--- config.mk ---
export PLATFORM = ihp-sg13g2
export DESIGN_NAME = front_panel_ctrl_flat
export DESIGN_NICKNAME = d
export VERILOG_FILES = /design/src/rtl/front_panel_ctrl_pkg.sv /design/src/rtl/front_panel_ctrl_if.sv /design/src/rtl/panel_debounce.sv /design/src/rtl/front_panel_ctrl.sv /design/src/flat_wrapper.sv
export SDC_FILE = /design/constraint.sdc
export NUM_CORES = 1
export LEC_CHECK = 0
export BUFFER_PORTS_ARGS = -buffer_cell sg13g2_buf_2
export CORE_MARGIN = 17
export CORE_UTILIZATION = 51
export CTS_CLUSTER_SIZE = 8
export DETAILED_ROUTE_END_ITERATION = 10
export PLACE_DENSITY = 0.89
export SLEW_MARGIN = 10
export SYNTH_ARGS = -nofsm -noshare
export SYNTH_HDL_FRONTEND = slang
export SYNTH_SLANG_ARGS = --single-unit
--- constraint.sdc ---
create_clock -name clk -period 1.1 [get_ports clk]
set_input_delay 0.055 -clock clk [delete_from_list [all_inputs] [get_ports clk]]
set_output_delay 0.055 -clock clk [all_outputs]
set_load 0.02 [all_outputs]
--- src/rtl/front_panel_ctrl_pkg.sv ---
// Shared definitions for the front-panel controller: parameter defaults,
// FSM state encoding and the event priority order.
package front_panel_ctrl_pkg;

  localparam int DEBOUNCE_CYCLES_DEF = 16;
  localparam int AW_DEF              = 12;
  localparam int DW_DEF              = 12;

  // Event slots in priority order: the lowest index wins a same-cycle tie.
  localparam int EV_HALT   = 0;
  localparam int EV_RUN    = 1;
  localparam int EV_SST    = 2;
  localparam int EV_LDADDR = 3;
  localparam int EV_DEP    = 4;
  localparam int EV_EXAM   = 5;
  localparam int NUM_EV    = 6;

  typedef enum logic [2:0] {
    ST_IDLE,
    ST_EX_SETUP,
    ST_EX_READ,
    ST_DP_SETUP,
    ST_DP_WRITE,
    ST_DP_HOLD
  } state_t;

  function automatic logic is_examine(state_t s);
    return (s == ST_EX_SETUP) || (s == ST_EX_READ);
  endfunction

  function automatic logic is_deposit(state_t s);
    return (s == ST_DP_SETUP) || (s == ST_DP_WRITE) || (s == ST_DP_HOLD);
  endfunction

endpackage

--- src/rtl/front_panel_ctrl_if.sv ---
// Shared RAM bus as seen by the panel: the panel is the master while it owns
// the bus, the RAM side is the slave.
interface front_panel_ctrl_if #(
  parameter int AW = 12,
  parameter int DW = 12
);
  logic          busEn;
  logic [AW-1:0] busAddr;
  logic [DW-1:0] busDout;
  logic          busOe;
  logic          busWe;
  logic [DW-1:0] busDin;

  modport master (output busEn, busAddr, busDout, busOe, busWe, input busDin);
  modport slave  (input busEn, busAddr, busDout, busOe, busWe, output busDin);
endinterface

--- src/rtl/panel_debounce.sv ---
// One panel button: two-flop synchronizer, stability counter, arm flag and a
// single-cycle event on each armed rising edge of the debounced level.
module panel_debounce #(
  parameter int DEBOUNCE_CYCLES = 16
) (
  input  logic clk,
  input  logic reset,
  input  logic btn_raw,
  output logic event_pulse
);

  localparam int CW = (DEBOUNCE_CYCLES > 1) ? $clog2(DEBOUNCE_CYCLES) : 1;
  localparam logic [CW-1:0] CNT_MAX = CW'(DEBOUNCE_CYCLES - 1);

  logic          sync1_q, sync2_q;
  logic [1:0]    fill_q, fill_d;
  logic          level_q, level_d;
  logic [CW-1:0] cnt_q, cnt_d;
  logic          armed_q, armed_d;
  logic          event_q, event_d;

  // fill_q marks when sync2_q holds a real sample, so a button held through
  // reset is never mistaken for a released one and never gets armed.
  always_comb begin
    fill_d  = {fill_q[0], 1'b1};
    level_d = level_q;
    cnt_d   = '0;
    if (sync2_q != level_q) begin
      if (cnt_q == CNT_MAX) begin
        level_d = sync2_q;
      end else begin
        cnt_d = cnt_q + 1'b1;
      end
    end
    armed_d = armed_q | (fill_q[1] & ~sync2_q & ~level_q);
    event_d = level_d & ~level_q & armed_q;
  end

  always_ff @(posedge clk) begin
    if (reset) begin
      sync1_q <= 1'b0;
      sync2_q <= 1'b0;
      fill_q  <= '0;
      level_q <= 1'b0;
      cnt_q   <= '0;
      armed_q <= 1'b0;
      event_q <= 1'b0;
    end else begin
      sync1_q <= btn_raw;
      sync2_q <= sync1_q;
      fill_q  <= fill_d;
      level_q <= level_d;
      cnt_q   <= cnt_d;
      armed_q <= armed_d;
      event_q <= event_d;
    end
  end

  assign event_pulse = event_q;

endmodule

--- src/rtl/front_panel_ctrl.sv ---
// PDP-8 front panel: debounced buttons become run-control strobes, and the
// Load-Address / Examine / Deposit cycles borrow the RAM bus while halted.
module front_panel_ctrl
  import front_panel_ctrl_pkg::*;
#(
  parameter int DEBOUNCE_CYCLES = DEBOUNCE_CYCLES_DEF,
  parameter int AW              = AW_DEF,
  parameter int DW              = DW_DEF
) (
  input  logic               clk,
  input  logic               reset,
  input  logic               running,
  input  logic               btnRun,
  input  logic               btnSst,
  input  logic               btnHalt,
  input  logic               btnLdAddr,
  input  logic               btnDep,
  input  logic               btnExam,
  input  logic [DW-1:0]      swSR,
  output logic               startstop,
  output logic               sst,
  output logic               halt,
  output logic               ldPc,
  output logic [AW-1:0]      pcValue,
  front_panel_ctrl_if.master bus,
  output logic [AW-1:0]      cpma,
  output logic [DW-1:0]      dispData,
  output logic               busy,
  output logic               rejected
);

  logic [NUM_EV-1:0] btn_raw;
  logic [NUM_EV-1:0] ev;

  assign btn_raw[EV_HALT]   = btnHalt;
  assign btn_raw[EV_RUN]    = btnRun;
  assign btn_raw[EV_SST]    = btnSst;
  assign btn_raw[EV_LDADDR] = btnLdAddr;
  assign btn_raw[EV_DEP]    = btnDep;
  assign btn_raw[EV_EXAM]   = btnExam;

  for (genvar i = 0; i < NUM_EV; i++) begin : g_deb
    panel_debounce #(
      .DEBOUNCE_CYCLES(DEBOUNCE_CYCLES)
    ) u_deb (
      .clk        (clk),
      .reset      (reset),
      .btn_raw    (btn_raw[i]),
      .event_pulse(ev[i])
    );
  end

  state_t            state_q, state_d;
  logic [AW-1:0]     cpma_q, cpma_d;
  logic [AW-1:0]     pc_q, pc_d;
  logic [DW-1:0]     disp_q, disp_d;
  logic [DW-1:0]     data_q, data_d;
  logic              startstop_q, startstop_d;
  logic              sst_q, sst_d;
  logic              halt_q, halt_d;
  logic              ldpc_q, ldpc_d;
  logic              rejected_q, rejected_d;

  logic              win_found;
  int                win_idx;
  logic [NUM_EV-1:0] dropped;
  logic              idle;
  logic              mem_ok;

  // Priority pick among same-cycle events, acceptance rules, then the memory
  // cycle sequencing; a rise of running aborts any panel cycle in flight.
  always_comb begin
    state_d     = state_q;
    cpma_d      = cpma_q;
    pc_d        = pc_q;
    disp_d      = disp_q;
    data_d      = data_q;
    startstop_d = 1'b0;
    sst_d       = 1'b0;
    halt_d      = 1'b0;
    ldpc_d      = 1'b0;
    rejected_d  = 1'b0;
    win_found   = 1'b0;
    win_idx     = 0;
    dropped     = ev;
    idle        = (state_q == ST_IDLE);
    mem_ok      = idle && !running;

    for (int i = 0; i < NUM_EV; i++) begin
      if (ev[i] && !win_found) begin
        win_found  = 1'b1;
        win_idx    = i;
        dropped[i] = 1'b0;
      end
    end
    if (|dropped) rejected_d = 1'b1;

    if (win_found) begin
      case (win_idx)
        EV_HALT: halt_d = 1'b1;
        EV_RUN: begin
          if (idle) startstop_d = 1'b1;
          else      rejected_d  = 1'b1;
        end
        EV_SST: begin
          if (idle) sst_d      = 1'b1;
          else      rejected_d = 1'b1;
        end
        EV_LDADDR: begin
          if (mem_ok) begin
            cpma_d = AW'(swSR);
            pc_d   = AW'(swSR);
            ldpc_d = 1'b1;
          end else begin
            rejected_d = 1'b1;
          end
        end
        EV_DEP: begin
          if (mem_ok) begin
            data_d  = swSR;
            state_d = ST_DP_SETUP;
          end else begin
            rejected_d = 1'b1;
          end
        end
        EV_EXAM: begin
          if (mem_ok) state_d    = ST_EX_SETUP;
          else        rejected_d = 1'b1;
        end
        default: ;
      endcase
    end

    if (!idle && running) begin
      state_d    = ST_IDLE;
      rejected_d = 1'b1;
    end else begin
      case (state_q)
        ST_EX_SETUP: state_d = ST_EX_READ;
        ST_EX_READ: begin
          disp_d  = bus.busDin;
          cpma_d  = cpma_q + 1'b1;
          state_d = ST_IDLE;
        end
        ST_DP_SETUP: state_d = ST_DP_WRITE;
        ST_DP_WRITE: state_d = ST_DP_HOLD;
        ST_DP_HOLD: begin
          disp_d  = data_q;
          cpma_d  = cpma_q + 1'b1;
          state_d = ST_IDLE;
        end
        default: ;
      endcase
    end
  end

  always_ff @(posedge clk) begin
    if (reset) begin
      state_q     <= ST_IDLE;
      cpma_q      <= '0;
      pc_q        <= '0;
      disp_q      <= '0;
      data_q      <= '0;
      startstop_q <= 1'b0;
      sst_q       <= 1'b0;
      halt_q      <= 1'b0;
      ldpc_q      <= 1'b0;
      rejected_q  <= 1'b0;
    end else begin
      state_q     <= state_d;
      cpma_q      <= cpma_d;
      pc_q        <= pc_d;
      disp_q      <= disp_d;
      data_q      <= data_d;
      startstop_q <= startstop_d;
      sst_q       <= sst_d;
      halt_q      <= halt_d;
      ldpc_q      <= ldpc_d;
      rejected_q  <= rejected_d;
    end
  end

  // Bus drive decodes straight from the state register; every non-IDLE state
  // is a memory state, so ownership is simply "not idle".
  logic bus_en;
  assign bus_en      = (state_q != ST_IDLE);
  assign bus.busEn   = bus_en;
  assign bus.busOe   = is_examine(state_q);
  assign bus.busWe   = (state_q == ST_DP_WRITE);
  assign bus.busAddr = bus_en ? cpma_q : '0;
  assign bus.busDout = is_deposit(state_q) ? data_q : '0;

  assign startstop = startstop_q;
  assign sst       = sst_q;
  assign halt      = halt_q;
  assign ldPc      = ldpc_q;
  assign pcValue   = pc_q;
  assign cpma      = cpma_q;
  assign dispData  = disp_q;
  assign busy      = bus_en;
  assign rejected  = rejected_q;

endmodule

--- src/flat_wrapper.sv ---
// flat-port wrapper written by rule: the top's interface ports become plain ports
module front_panel_ctrl_flat import front_panel_ctrl_pkg::*;
#(
  parameter int DEBOUNCE_CYCLES = DEBOUNCE_CYCLES_DEF,
  parameter int AW              = AW_DEF,
  parameter int DW              = DW_DEF
)
  (clk, reset, running, btnRun, btnSst, btnHalt, btnLdAddr, btnDep, btnExam, swSR, startstop, sst, halt, ldPc, pcValue, cpma, dispData, busy, rejected, bus_busEn, bus_busAddr, bus_busDout, bus_busOe, bus_busWe, bus_busDin);
  front_panel_ctrl_if #(.AW(AW), .DW(DW)) bus_i ();
  input  logic clk;
  input  logic reset;
  input  logic running;
  input  logic btnRun;
  input  logic btnSst;
  input  logic btnHalt;
  input  logic btnLdAddr;
  input  logic btnDep;
  input  logic btnExam;
  input  logic [DW-1:0] swSR;
  output logic startstop;
  output logic sst;
  output logic halt;
  output logic ldPc;
  output logic [AW-1:0] pcValue;
  output logic [AW-1:0] cpma;
  output logic [DW-1:0] dispData;
  output logic busy;
  output logic rejected;
  output wire logic [$bits(bus_i.busEn)-1:0] bus_busEn;
  output wire logic [$bits(bus_i.busAddr)-1:0] bus_busAddr;
  output wire logic [$bits(bus_i.busDout)-1:0] bus_busDout;
  output wire logic [$bits(bus_i.busOe)-1:0] bus_busOe;
  output wire logic [$bits(bus_i.busWe)-1:0] bus_busWe;
  input wire logic [$bits(bus_i.busDin)-1:0] bus_busDin;
  assign bus_busEn = bus_i.busEn;
  assign bus_busAddr = bus_i.busAddr;
  assign bus_busDout = bus_i.busDout;
  assign bus_busOe = bus_i.busOe;
  assign bus_busWe = bus_i.busWe;
  assign bus_i.busDin = bus_busDin;
  front_panel_ctrl #(.DEBOUNCE_CYCLES(DEBOUNCE_CYCLES), .AW(AW), .DW(DW)) u_core (.clk(clk), .reset(reset), .running(running), .btnRun(btnRun), .btnSst(btnSst), .btnHalt(btnHalt), .btnLdAddr(btnLdAddr), .btnDep(btnDep), .btnExam(btnExam), .swSR(swSR), .startstop(startstop), .sst(sst), .halt(halt), .ldPc(ldPc), .pcValue(pcValue), .bus(bus_i), .cpma(cpma), .dispData(dispData), .busy(busy), .rejected(rejected));
endmodule
* Yosys cells after proc, flatten, opt, wreduce, memory -nomap -nowiden
Cells that the tools add are included.
** Storage, ports and cells
- Flip-flop bits (word level) :: 122
- Bits in latches :: 0
- Bits in writable memories :: 0
- ROM bits :: 0
- Output and inout bits :: 69
- Word-level logic and storage cells :: 240
- Memories kept :: 0
** Cells by class
- $add $sub $neg :: 7
- $mul :: 0
- Div/mod/pow operators :: 0
- Order comparisons :: 0
- Equal/unequal tests :: 24
- Shift operators :: 0
- Multiplexer cells :: 56
- Bitwise gates (word level) :: 53
- Reduce and logical (&&, ||, !) cells :: 42
** Operator list (count)
- $mux 12 :: 7
- $mux 1 :: 38
- $logic_not 32->1 :: 1
- $reduce_or 3->1 :: 10
- $add 4x1->4 const B :: 6
- $and 1x1->1 :: 24
- $eq 4x4->1 const B :: 6
- $pmux 12 s2 :: 1
- $not 1->1 :: 23
- $mux 3 :: 5
- $add 12x1->12 const B :: 1
- $eq 3x2->1 const B :: 4
- $eq 3x3->1 const B :: 4
- $ne 6x3->1 const B :: 2
- $pmux 3 s4 :: 1
- $reduce_or 2->1 :: 4
- $logic_and 1x1->1 :: 7
- $logic_not 1->1 :: 7
- $eq 3x1->1 const B :: 2
- $ne 1x1->1 :: 6
- $or 1x1->1 :: 6
- $pmux 3 s2 :: 1
- $reduce_and 3->1 :: 2
- $reduce_bool 6->1 :: 1
- other kinds (10) :: 13

* Depth between registers and ports, before layout
Gate-level depths: netlist of the first run.
- Depth after elaboration :: 22
- Depth in mapped cells :: 7
- Depth with buffers taken out :: 5

* Modules after synthesis
Synthesis of the first run repeated with hierarchy kept, for this count alone.
** Second synthesis, totals
- Cell total of the unflattened synthesis :: 564
- Area, all modules :: 10102.2 um^2
** Modules (own cells, without submodules)
- front_panel_ctrl :: instances 1, cells an instance 348, area an instance 5442.9 um^2
- panel_debounce :: instances 6, cells an instance 36, area an instance 776.6 um^2

* Least setup slack after synthesis of the first run
OpenSTA, ideal clock, no wires.
- Path type :: reg-to-reg
- Start point :: register u_core.state_q[2]
- End point :: register u_core.cpma_q[11], in the netlist u_core.cpma[11]
- Library setup time :: 124 ps
- Arrival :: 946 ps
- Required time :: 976 ps
- Path slack :: 29 ps
- Stages on the path, launching flop included :: 8
- Buffers on the path :: 3
- Period minus slack after synthesis :: 1071 ps
- Path through :: dfrbpq_1 buf_16 nor4_2 and4_1 buf_8 buf_8 a22oi_1 a21oi_2
** Between the ends
- Cells in the longest elaborated chain, start to end :: 7
- Elaborated cells on any way between the ends :: 12
- Those cells by class :: eq/ne (2); mux (5); reduce/logical (5)
** RTL lines
- start: declaration :: RTL line front_panel_ctrl.sv:53 : state_t state_q, state_d;
- start signal: assignment :: RTL line front_panel_ctrl.sv:170 : state_q <= state_d;
- $logic_not 3->1 :: RTL line front_panel_ctrl.sv:86 : idle = (state_q == ST_IDLE);
- $logic_and 1x1->1 :: RTL line front_panel_ctrl.sv:87 : mem_ok = idle && !running;
- $mux 12 :: RTL line front_panel_ctrl.sv:110 : if (mem_ok) begin
- $mux 12 :: RTL line front_panel_ctrl.sv:99 : case (win_idx)
- $mux 12 :: RTL line front_panel_ctrl.sv:98 : if (win_found) begin
- $mux 12
- $mux 12 (*) :: RTL line front_panel_ctrl.sv:134 : if (!idle && running) begin
- end signal: assignment :: RTL line front_panel_ctrl.sv:171 : cpma_q <= cpma_d;
- end: declaration :: RTL line front_panel_ctrl.sv:54 : logic [AW-1:0] cpma_q, cpma_d;
Every way passes the cells marked *; elsewhere a longest branch is shown, timed or not.
A chain may end at the register's enable or synchronous reset.

* Worst setup path after layout of the first run
- Start point :: register u_core.state_q[1]
- End point :: register u_core.cpma_q[2], in the netlist u_core.cpma[2]
Same word-level chain as after synthesis.

==> results of run 1 <==
## area by class of cell
type,instances,area [sq um]
inverter,15,87.1
clock buffer,17,392
sequential,112,5490
tie,112,813
multi-input combinational,382,4040
timing repair buffer,198,2430
fill,693,4900
## where the power goes
group          switching (mW)  internal (mW)  total [mW]
clock                   0.933           1.10        2.03
combinational           0.159          0.112       0.272
sequential             0.0187           5.55        5.57
total                    1.11           6.76        7.87
## sequential cells by signal, summed over array words and instances, names as in the netlist, 2 cells and up
register,flops
u_core.dispData,12
u_core.g_deb.u_deb.cnt_q,24
u_core.g_deb.u_deb.sync1_q,6
u_core.g_deb.u_deb.armed_q,6
u_core.g_deb.u_deb.sync2_q,6
u_core.cpma,12
u_core.g_deb.u_deb.fill_q,2
u_core.g_deb.u_deb.event_pulse,6
u_core.data_q,12
u_core.state_q,3
u_core.g_deb.u_deb.level_q,6
u_core.pcValue,12
## cell families (layout without fill, tap and decap cells)
logic type,count (synthesis),in the layout,synth area share (%)
AND/OR/NAND/NOR,266,266,23.6
flip-flops,112,112,56.8
AO/OA/AOI/OAI,73,73,7.40
buffers and inverters,46,230,4.98
XOR/XNOR,25,25,3.76
multiplexers,18,18,3.38
other,1,112,0.0752
## placed cells by master (no fill, tap or decap), types with 9 or more instances in the layout
master and count:
tiehi 112, dfrbpq_1 109, buf_2 104, nor2_1 68, buf_8 46, nand2_1 45
buf_1 34, a21oi_1 27, nand2_2 26, and2_1 24, nor2b_1 21, a21oi_2 21
dlygate4sd3_1 21, mux2_1 18, xor2_1 17, nor3_2 16, inv_1 14, nor2_2 14
o21ai_1 10, a22oi_1 9
## repair_timing
action,in CTS,in global routing
pin swaps,23,41
endpoints found under the setup margin,53,83
resized for setup,27,117
cloned,0,0
hold buffers,21,0
hold endpoints to repair,42,0
setup buffers,13,12
## routing by layer
metal / GRT usage (%) / vias up
Metal3: 12.6 / 338
Metal5: 0 / -
Metal4: 1.31 / 16
Metal2: 25.2 / 2293
Metal1: - / 2389
## worst max-delay path by stage
stage                     depth (start not counted)                    endpoint  slack, ns
after floorplan                                   7  u_core.cpma[11]$_SDFF_PP0_       0.03
after global placement                            7   u_core.cpma[6]$_SDFF_PP0_      0.009
after detailed placement                          8   u_core.cpma[5]$_SDFF_PP0_      -0.03
after CTS                                         7              bus_busDout[4]      -0.17
after global routing                              9   u_core.cpma[3]$_SDFF_PP0_      -0.28
final                                             8   u_core.cpma[2]$_SDFF_PP0_      -0.26
## worst min-delay path, delay by kind of cell
family,cells,cell delay (ns)
buf+inv,1,0.05
mux,1,0.08
simple gates,2,0.13
==> impl_metrics.toml, run 1 <==
[run_status]
status = "finished, violations left"
violations = "fanout limit, setup timing"

[timing]
tightest_slew_ns = 0.271
relSlewSlack_pct = 89.2
fmax_mhz = 737
grt_setup_unrepaired = "true"
timing.hold.ws_ns = 0.0462
tns_ns = -10.98
hold_viol = 0
layout_min_cycle_time_ns = 1.36
drv_slew = 0
period_share_pct = 123
finalSetupViolCount = 74
skew_ns = 0.00497
layout_setup_ws_ns = -0.257
drv_fanout = 1

[worst_hold_path]
worstHoldStart = "bus_busDin[5]"
min_to = "u_core.dispData[5]$_SDFFE_PP0P_"
worstHoldPathCells = 4
hold_class = "primary input to register"

[global_routing]
gr-usage-all-layers_pct = 9.38
grt_overflow = 0
grt_max_degree = 17
grt_pass1_wl_microns = 31500
antenna_found_initial = 0
first_global_vias = 4658

[yosys]
synth_most_common_cell = "dfrbpq_1"
synth_area_leaders = "dfrbpq_1, nor2_1, nand2_1, a21oi_1, mux2_1"
ys_seq_area_share_pct = 56.8
synth.avg_cell_area_sq_um = 17.8
ys_ff_latch = 112
yosysWarnings = 1
synthCells = 541
syn_area_sq_um = 9660
synth_top_area_cell = "dfrbpq_1"
synthTopCellsByCount = "dfrbpq_1, nor2_1, nand2_1"
yosys_most_used_dff = "dfrbpq_1"
synth_top_area_share_pct = 56.8
synth.distinct_cells = 36

[cells_and_area]
layout.nets = 871
n_antenna_cell = 0
stdcell_count = 836
area_growth_pct = 37.3
finish.utilization_pct = 73.0
fin_area_sq_um = 13300
drive_above_1_share_pct = 30.3

[floorplanning]
die_area_sq_um = 29400
initial_utilization_pct = 53.2
nWellTaps = 0
rows = 35
coreArea_sq_um = 18200
die_h_microns = 172
io_pins = 102
die_x_microns = 172

[cts]
cts_tree = "built"
clkTransAtPathRegs_ns = 0.04
clkLatencyLatePin_ns = 0.34
cts_buffers = 17
cts_root_buf = "buf_4"
clock-sinks = 112
htree_levels = 4
cts_buffer_depth = 2

[critical_path]
worstPathArrival_ns = 1.56
cp_common_cell = "buf_4"
r2r_cells = 8
crit_type = "register to register"
crit_buf_inv = 4
cp-start-kind = "register"
rr_endpoint = "u_core.cpma[2]$_SDFF_PP0_"
crit_slowest_cell = "dfrbpq_2"
crit_family = "simple AND/OR/NAND/NOR gates"
required_ns = 1.30
cp_max_fo = 6
crit_path_cell_trace = "buf_4, buf_2, nor4_2, nand4_1, buf_4, buf_1, nand3_1, a21oi_1"
cpPeakStageDelay_ns = 0.20
r2r_start = "u_core.state_q[1]$_SDFFE_PP0P_"
cp-startpoint = "u_core.state_q[1]$_SDFFE_PP0P_"
r2r_slack_ns = -0.26
cp-end-kind = "register"

[route]
wl_per_cell_microns = 27.4
drc = 0
final_antenna_net_count = 0
wl_metal2_microns = 12000
wl_metal3_microns = 8260
vias = 5036
drtPass1Iterations = 5
wl_microns = 22900
wl_metal4_microns = 2490
drt_iter0_drc = 529
routed_via_density = 6.02
topRoutingLayerUsed = "Metal5"

[placed_design]
portBuffers = 101
hpwl_microns = 14500
post-place-ws_ns = -0.0340
place.gp.congestion = 0.477
placedCellCount = 775
place_area_sq_um = 11500

[pwr]
p_leak_nw = 424
vdd_drop_max_v = 0.00604
finalPower_mw = 7.87
powerDensity_nw_per_um2 = 593

[job]
drv_cap = 0
(Power assumes the default switching activity.)
==> run 2: changes to the inputs <==
Settings changed: REMOVE_ABC_BUFFERS set to 1.
==> run 2 against run 1 <==
  * The flow still finishes with violations (fanout limit, setup timing)
  * Sequential share of layout area shrank 0.92 points
  * Clock skew rose by 0.0051 ns
  * Design area up 2.3%
  * Die area stayed put
  * Utilization is 1.7 points higher
  * Largest power group unchanged
  * Highest routed layer unchanged
==> impl_metrics.toml, run 2 (synthesis results as in run 1) <==
[placed_design]
portBuffers = 101
hpwl_microns = 15000
place_area_sq_um = 11500
place.gp.congestion = 0.479

[cells_and_area]
layout.nets = 886
largest_reg_flops = 24
mostFrequentLayoutCell = "tiehi"
layout_common_cells = "tiehi, dfrbpq_1, buf_2, nor2_1, buf_8"
drive_above_1_share_pct = 31.3
finish.utilization_pct = 74.7
fin_area_sq_um = 13600
n_antenna_cell = 0
top_register = "u_core.g_deb.u_deb.cnt_q"
area_growth_pct = 40.4

[cts]
clkTransAtPathRegs_ns = 0.04
cts_root_buf = "buf_4"
cts_tree = "built"
cts_buffer_depth = 2
clkLatencyLatePin_ns = 0.34
clock-sinks = 112
htree_levels = 4
cts_buffers = 17

[job]
drv_cap = 0

[critical_path]
worstPathArrival_ns = 1.49
cp-end-kind = "register"
cp-start-kind = "register"
cp_max_fo = 7
crit_type = "register to register"
r2r_cells = 7
endpoint = "u_core.cpma[1]$_SDFF_PP0_"
required_ns = 1.32
r2r_start = "u_core.state_q[2]$_SDFFE_PP0P_"
r2r_slack_ns = -0.17
rr_endpoint = "u_core.cpma[1]$_SDFF_PP0_"
cp-startpoint = "u_core.state_q[2]$_SDFFE_PP0P_"

[floorplanning]
coreArea_sq_um = 18200
nWellTaps = 0
die_x_microns = 172
rows = 35
initial_utilization_pct = 53.2
io_pins = 102
die_h_microns = 172
die_area_sq_um = 29400

[timing]
layout_setup_ws_ns = -0.168
tns_ns = -5.85
fmax_mhz = 788
relSlewSlack_pct = 89.8
drv_fanout = 1
hold_viol = 0
drv_slew = 0
skew_ns = 0.0101
grt_setup_unrepaired = "true"
period_share_pct = 115
finalSetupViolCount = 71
tightest_slew_ns = 0.255
layout_min_cycle_time_ns = 1.27
timing.hold.ws_ns = 0.0128

[run_status]
status = "finished, violations left"
violations = "fanout limit, setup timing"

[global_routing]
gr-usage-all-layers_pct = 9.31
grt_overflow = 0
grt_max_degree = 17
antenna_found_initial = 0
first_global_vias = 4665
grt_pass1_wl_microns = 31600

[route]
wl_metal2_microns = 12800
wl_microns = 24200
wl_metal4_microns = 2130
drtPass1Iterations = 4
wl_per_cell_microns = 28.4
drt_iter0_drc = 503
routed_via_density = 5.95
vias = 5063
wl_metal3_microns = 9150
final_antenna_net_count = 0
drc = 0

[pwr]
vdd_drop_max_v = 0.0144
finalPower_mw = 7.92
p_leak_nw = 413
powerDensity_nw_per_um2 = 584

[worst_hold_path]
hold_class = "primary input to register"
run 2: cell count changes in the layout (fill, tap and decap cells not counted), moves of 4 or more:
cell / change
buf_4: -4
nand2_2: +7
nor2_1: -4
dlygate4sd3_1: +4
nand2_1: -7
nor2_2: +4
buf_1: +8
run 2: final cells by class:
class	instances	area, sq um
Fill cell	667	4600
Timing Repair Buffer	213	2700
Tie cell	112	813
Inverter	15	87.1
Sequential cell	112	5490
Multi-Input combinational cell	382	4080
Clock buffer	17	392
run 2: layer usage:
| layer | share of wire (%) | GRT usage [%] |
|---|---|---|
| Metal4 | 8.8 | 0 |
| Metal5 | 0.26 | 0 |
| Metal3 | 38 | 13.4 |
| Metal2 | 53 | 25.2 |
run 2: worst max-delay path, stage by stage (launching register included):
cell      delay, ns
dfrbpq_2       0.20
buf_1          0.08
nor4_2         0.20
nand4_1        0.19
buf_4          0.15
buf_1          0.08
o21ai_1        0.14
nor2_1         0.10
run 2: stage by stage:
step                setup WS (ns)  instances
CTS                       -0.0805        831
global route               -0.270        851
finish                     -0.168        851
floorplan                  -0.524        621
detailed placement        -0.0643        780
global placement          0.00902        780
run 2: worst min path at each step:
stage | start | to | cells past startpoint | slack (ns)
after floorplan | reset | u_core.cpma[11]$_SDFF_PP0_ | 1 | 0.10
after global placement | btnRun | u_core.g_deb[1].u_deb.sync1_q$_SDFF_PP0_ | 2 | 0.21
after detailed placement | btnDep | u_core.g_deb[4].u_deb.sync1_q$_SDFF_PP0_ | 2 | 0.21
after CTS | bus_busDin[6] | u_core.dispData[6]$_SDFFE_PP0P_ | 4 | 0.0002
after global routing | bus_busDin[9] | u_core.dispData[9]$_SDFFE_PP0P_ | 4 | 0.001
final | reset | u_core.g_deb[3].u_deb.event_pulse$_SDFF_PP0_ | 3 | 0.01
run 2: what timing repair did:
item / 4_1_cts / 5_1_grt
pin swaps: 35 / 35
cloned: 0 / 0
setup endpoints to repair: 53 / 76
hold buffers: 22 / 3
resized for setup: 61 / 101
setup buffers: 13 / 20
hold endpoints to repair: 46 / 3
run 2: power by group:
group          internal [mW]  total, mW  switching [mW]
combinational          0.122      0.289           0.167
sequential              5.55       5.57          0.0201
clock                   1.10       2.06           0.962
total                   6.77       7.92            1.15
==> run 3: changes to the inputs <==
Settings changed: SETUP_SLACK_MARGIN set to 0.2.
==> run 3 against run 2 <==
  * The flow still finishes with violations (fanout limit, setup timing)
  * Sequential power is essentially flat
  * Hold slack gained 0.0013 ns
  * Register-to-register slack lost 0.07 ns
  * Utilization grew 2.5 points
  * Routed wire length grew 8.7%
  * Critical path depth is the same
  * Combinational power is essentially flat
  * Flip-flop and latch count is the same
  * Global-route usage grew 0.74 points
  * Clock skew shrank 0.0026 ns
  * Via count grew 5.8%
  * Sequential share of layout area shrank 1.2 points
  * Largest cell class unchanged
==> impl_metrics.toml, run 3 (synthesis results as in run 1) <==
[run_status]
status = "finished, violations left"
violations = "fanout limit, setup timing"

[pwr]
finalPower_mw = 7.94
switching_share_pct = 14.8
powerDensity_nw_per_um2 = 567
p_sw_mw = 1.17
vdd_drop_max_v = 0.00728
seq_power_share_pct = 70.1
p_leak_nw = 398
combPwrFrac_pct = 3.6
p_clk_share_pct = 26.3
p_int_mw = 6.76

[cells_and_area]
layout.nets = 906
largest_reg_flops = 24
multiInputGateArea_sq_um = 4210
mostFrequentLayoutCell = "tiehi"
area_growth_pct = 45.0
top_register = "u_core.g_deb.u_deb.cnt_q"
n_antenna_cell = 0
drive_above_1_share_pct = 35.6
stdcell_count = 871
finish.utilization_pct = 77.1
n_fill_cell = 618
layout_common_cells = "tiehi, buf_2, dfrbpq_1, buf_8"
fin_area_sq_um = 14000
regArea_sq_um = 5500

[timing]
fmax_mhz = 747
finalSetupViolCount = 76
grt_setup_unrepaired = "true"
timing.hold.ws_ns = 0.0141
drv_fanout = 1
tightest_slew_ns = 0.255
period_share_pct = 122
skew_ns = 0.00748
layout_setup_ws_ns = -0.238
tns_ns = -8.86
relSlewSlack_pct = 89.8
drv_slew = 0
layout_min_cycle_time_ns = 1.34
hold_viol = 0

[placed_design]
post-place-ws_ns = -0.0643
place_area_sq_um = 11500
portBuffers = 101
hpwl_microns = 15000
place.gp.congestion = 0.479
placedCellCount = 780

[route]
drc = 0
vias = 5357
wl_microns = 26300
routed_via_density = 6.15
wl_per_cell_microns = 30.2
drtPass1Iterations = 5
final_antenna_net_count = 0
drt_iter0_drc = 409

[floorplanning]
initial_utilization_pct = 53.2
coreArea_sq_um = 18200
rows = 35
io_pins = 102
nWellTaps = 0
die_x_microns = 172
die_area_sq_um = 29400
die_h_microns = 172

[global_routing]
grt_overflow = 0
grt_max_degree = 17
grt_pass1_wl_microns = 33600
antenna_found_initial = 0
first_global_vias = 4849
gr-usage-all-layers_pct = 10.1

[critical_path]
worstPathArrival_ns = 1.54
cp-start-kind = "register"
crit_type = "register to register"
cp-end-kind = "register"
cp_max_fo = 8
required_ns = 1.30

[cts]
clock-sinks = 112
htree_levels = 4
clkTransAtPathRegs_ns = 0.04
cts_root_buf = "buf_4"
cts_buffer_depth = 2
clkLatencyLatePin_ns = 0.34
cts_buffers = 17
cts_tree = "built"

[job]
drv_cap = 0

[worst_hold_path]
hold_class = "primary input to register"
run 3: changes by cell type in the layout (fill, tap and decap cells not counted), moves of 5 or more:
cell      delta
nor2_2      +12
buf_8       +11
buf_1       +10
dfrbpq_1     -5
dfrbpq_2     +5
nor3_2       +8
nor3_1       -8
nor2_1      -12
run 3: worst paths after layout:
kind,from,endpoint,slack [ns],cells after the start
worst max-delay path,u_core.state_q[0]$_SDFFE_PP0P_,u_core.cpma[6]$_SDFF_PP0_,-0.24,7
worst min-delay path,reset,u_core.g_deb[1].u_deb.event_pulse$_SDFF_PP0_,0.01,3
worst max register to register,u_core.state_q[0]$_SDFFE_PP0P_,u_core.cpma[6]$_SDFF_PP0_,-0.24,7
worst min register to register,u_core.g_deb[2].u_deb.sync1_q$_SDFF_PP0_,u_core.g_deb[2].u_deb.sync2_q$_SDFF_PP0_,0.26,1
run 3: power groups by stage:
| stage | registers, mW | logic [mW] | clock network [mW] |
|---|---|---|---|
| 4_1_cts | 5.57 | 0.249 | 2.06 |
| 3_3_place_gp | 5.63 | 0.188 | 0 |
| 2_1_floorplan | 5.62 | 0.0891 | 0 |
| 6_report | 5.57 | 0.288 | 2.08 |
| 5_1_grt | 5.56 | 0.315 | 2.23 |
| 3_5_place_dp | 5.63 | 0.195 | 0 |
run 3: area by class of cell:
cell class | instances | area share [%]
tie | 112 | 5.80
sequential | 112 | 39.3
multi-input combinational | 382 | 30.1
timing repair buffer | 233 | 21.4
clock buffer | 17 | 2.80
inverter | 15 | 0.622
run 3: routing by layer:
layer   GRT usage [%]  vias to the layer above  wire length, microns
Metal4          0.508                        7                  2710
Metal5              0                        -                    52
Metal3           13.9                      378                  9750
Metal1              -                     2445                     -
Metal2           27.4                     2527                 13800
run 3: worst max-delay path: stages, from the launching register on:
cell and delay (ns):
dfrbpq_2 0.22, buf_1 0.10, nor4_2 0.22, and4_1 0.25, buf_8 0.13, buf_16 0.08, a22oi_1 0.07, a21oi_1 0.12
run 3: timing repair:
action	4_1_cts	5_1_grt
gates resized for setup	122	94
gates cloned	0	0
setup endpoints to repair	82	87
pin swaps	54	44
hold buffers	20	3
endpoints found under the hold margin	44	3
setup buffers	26	25
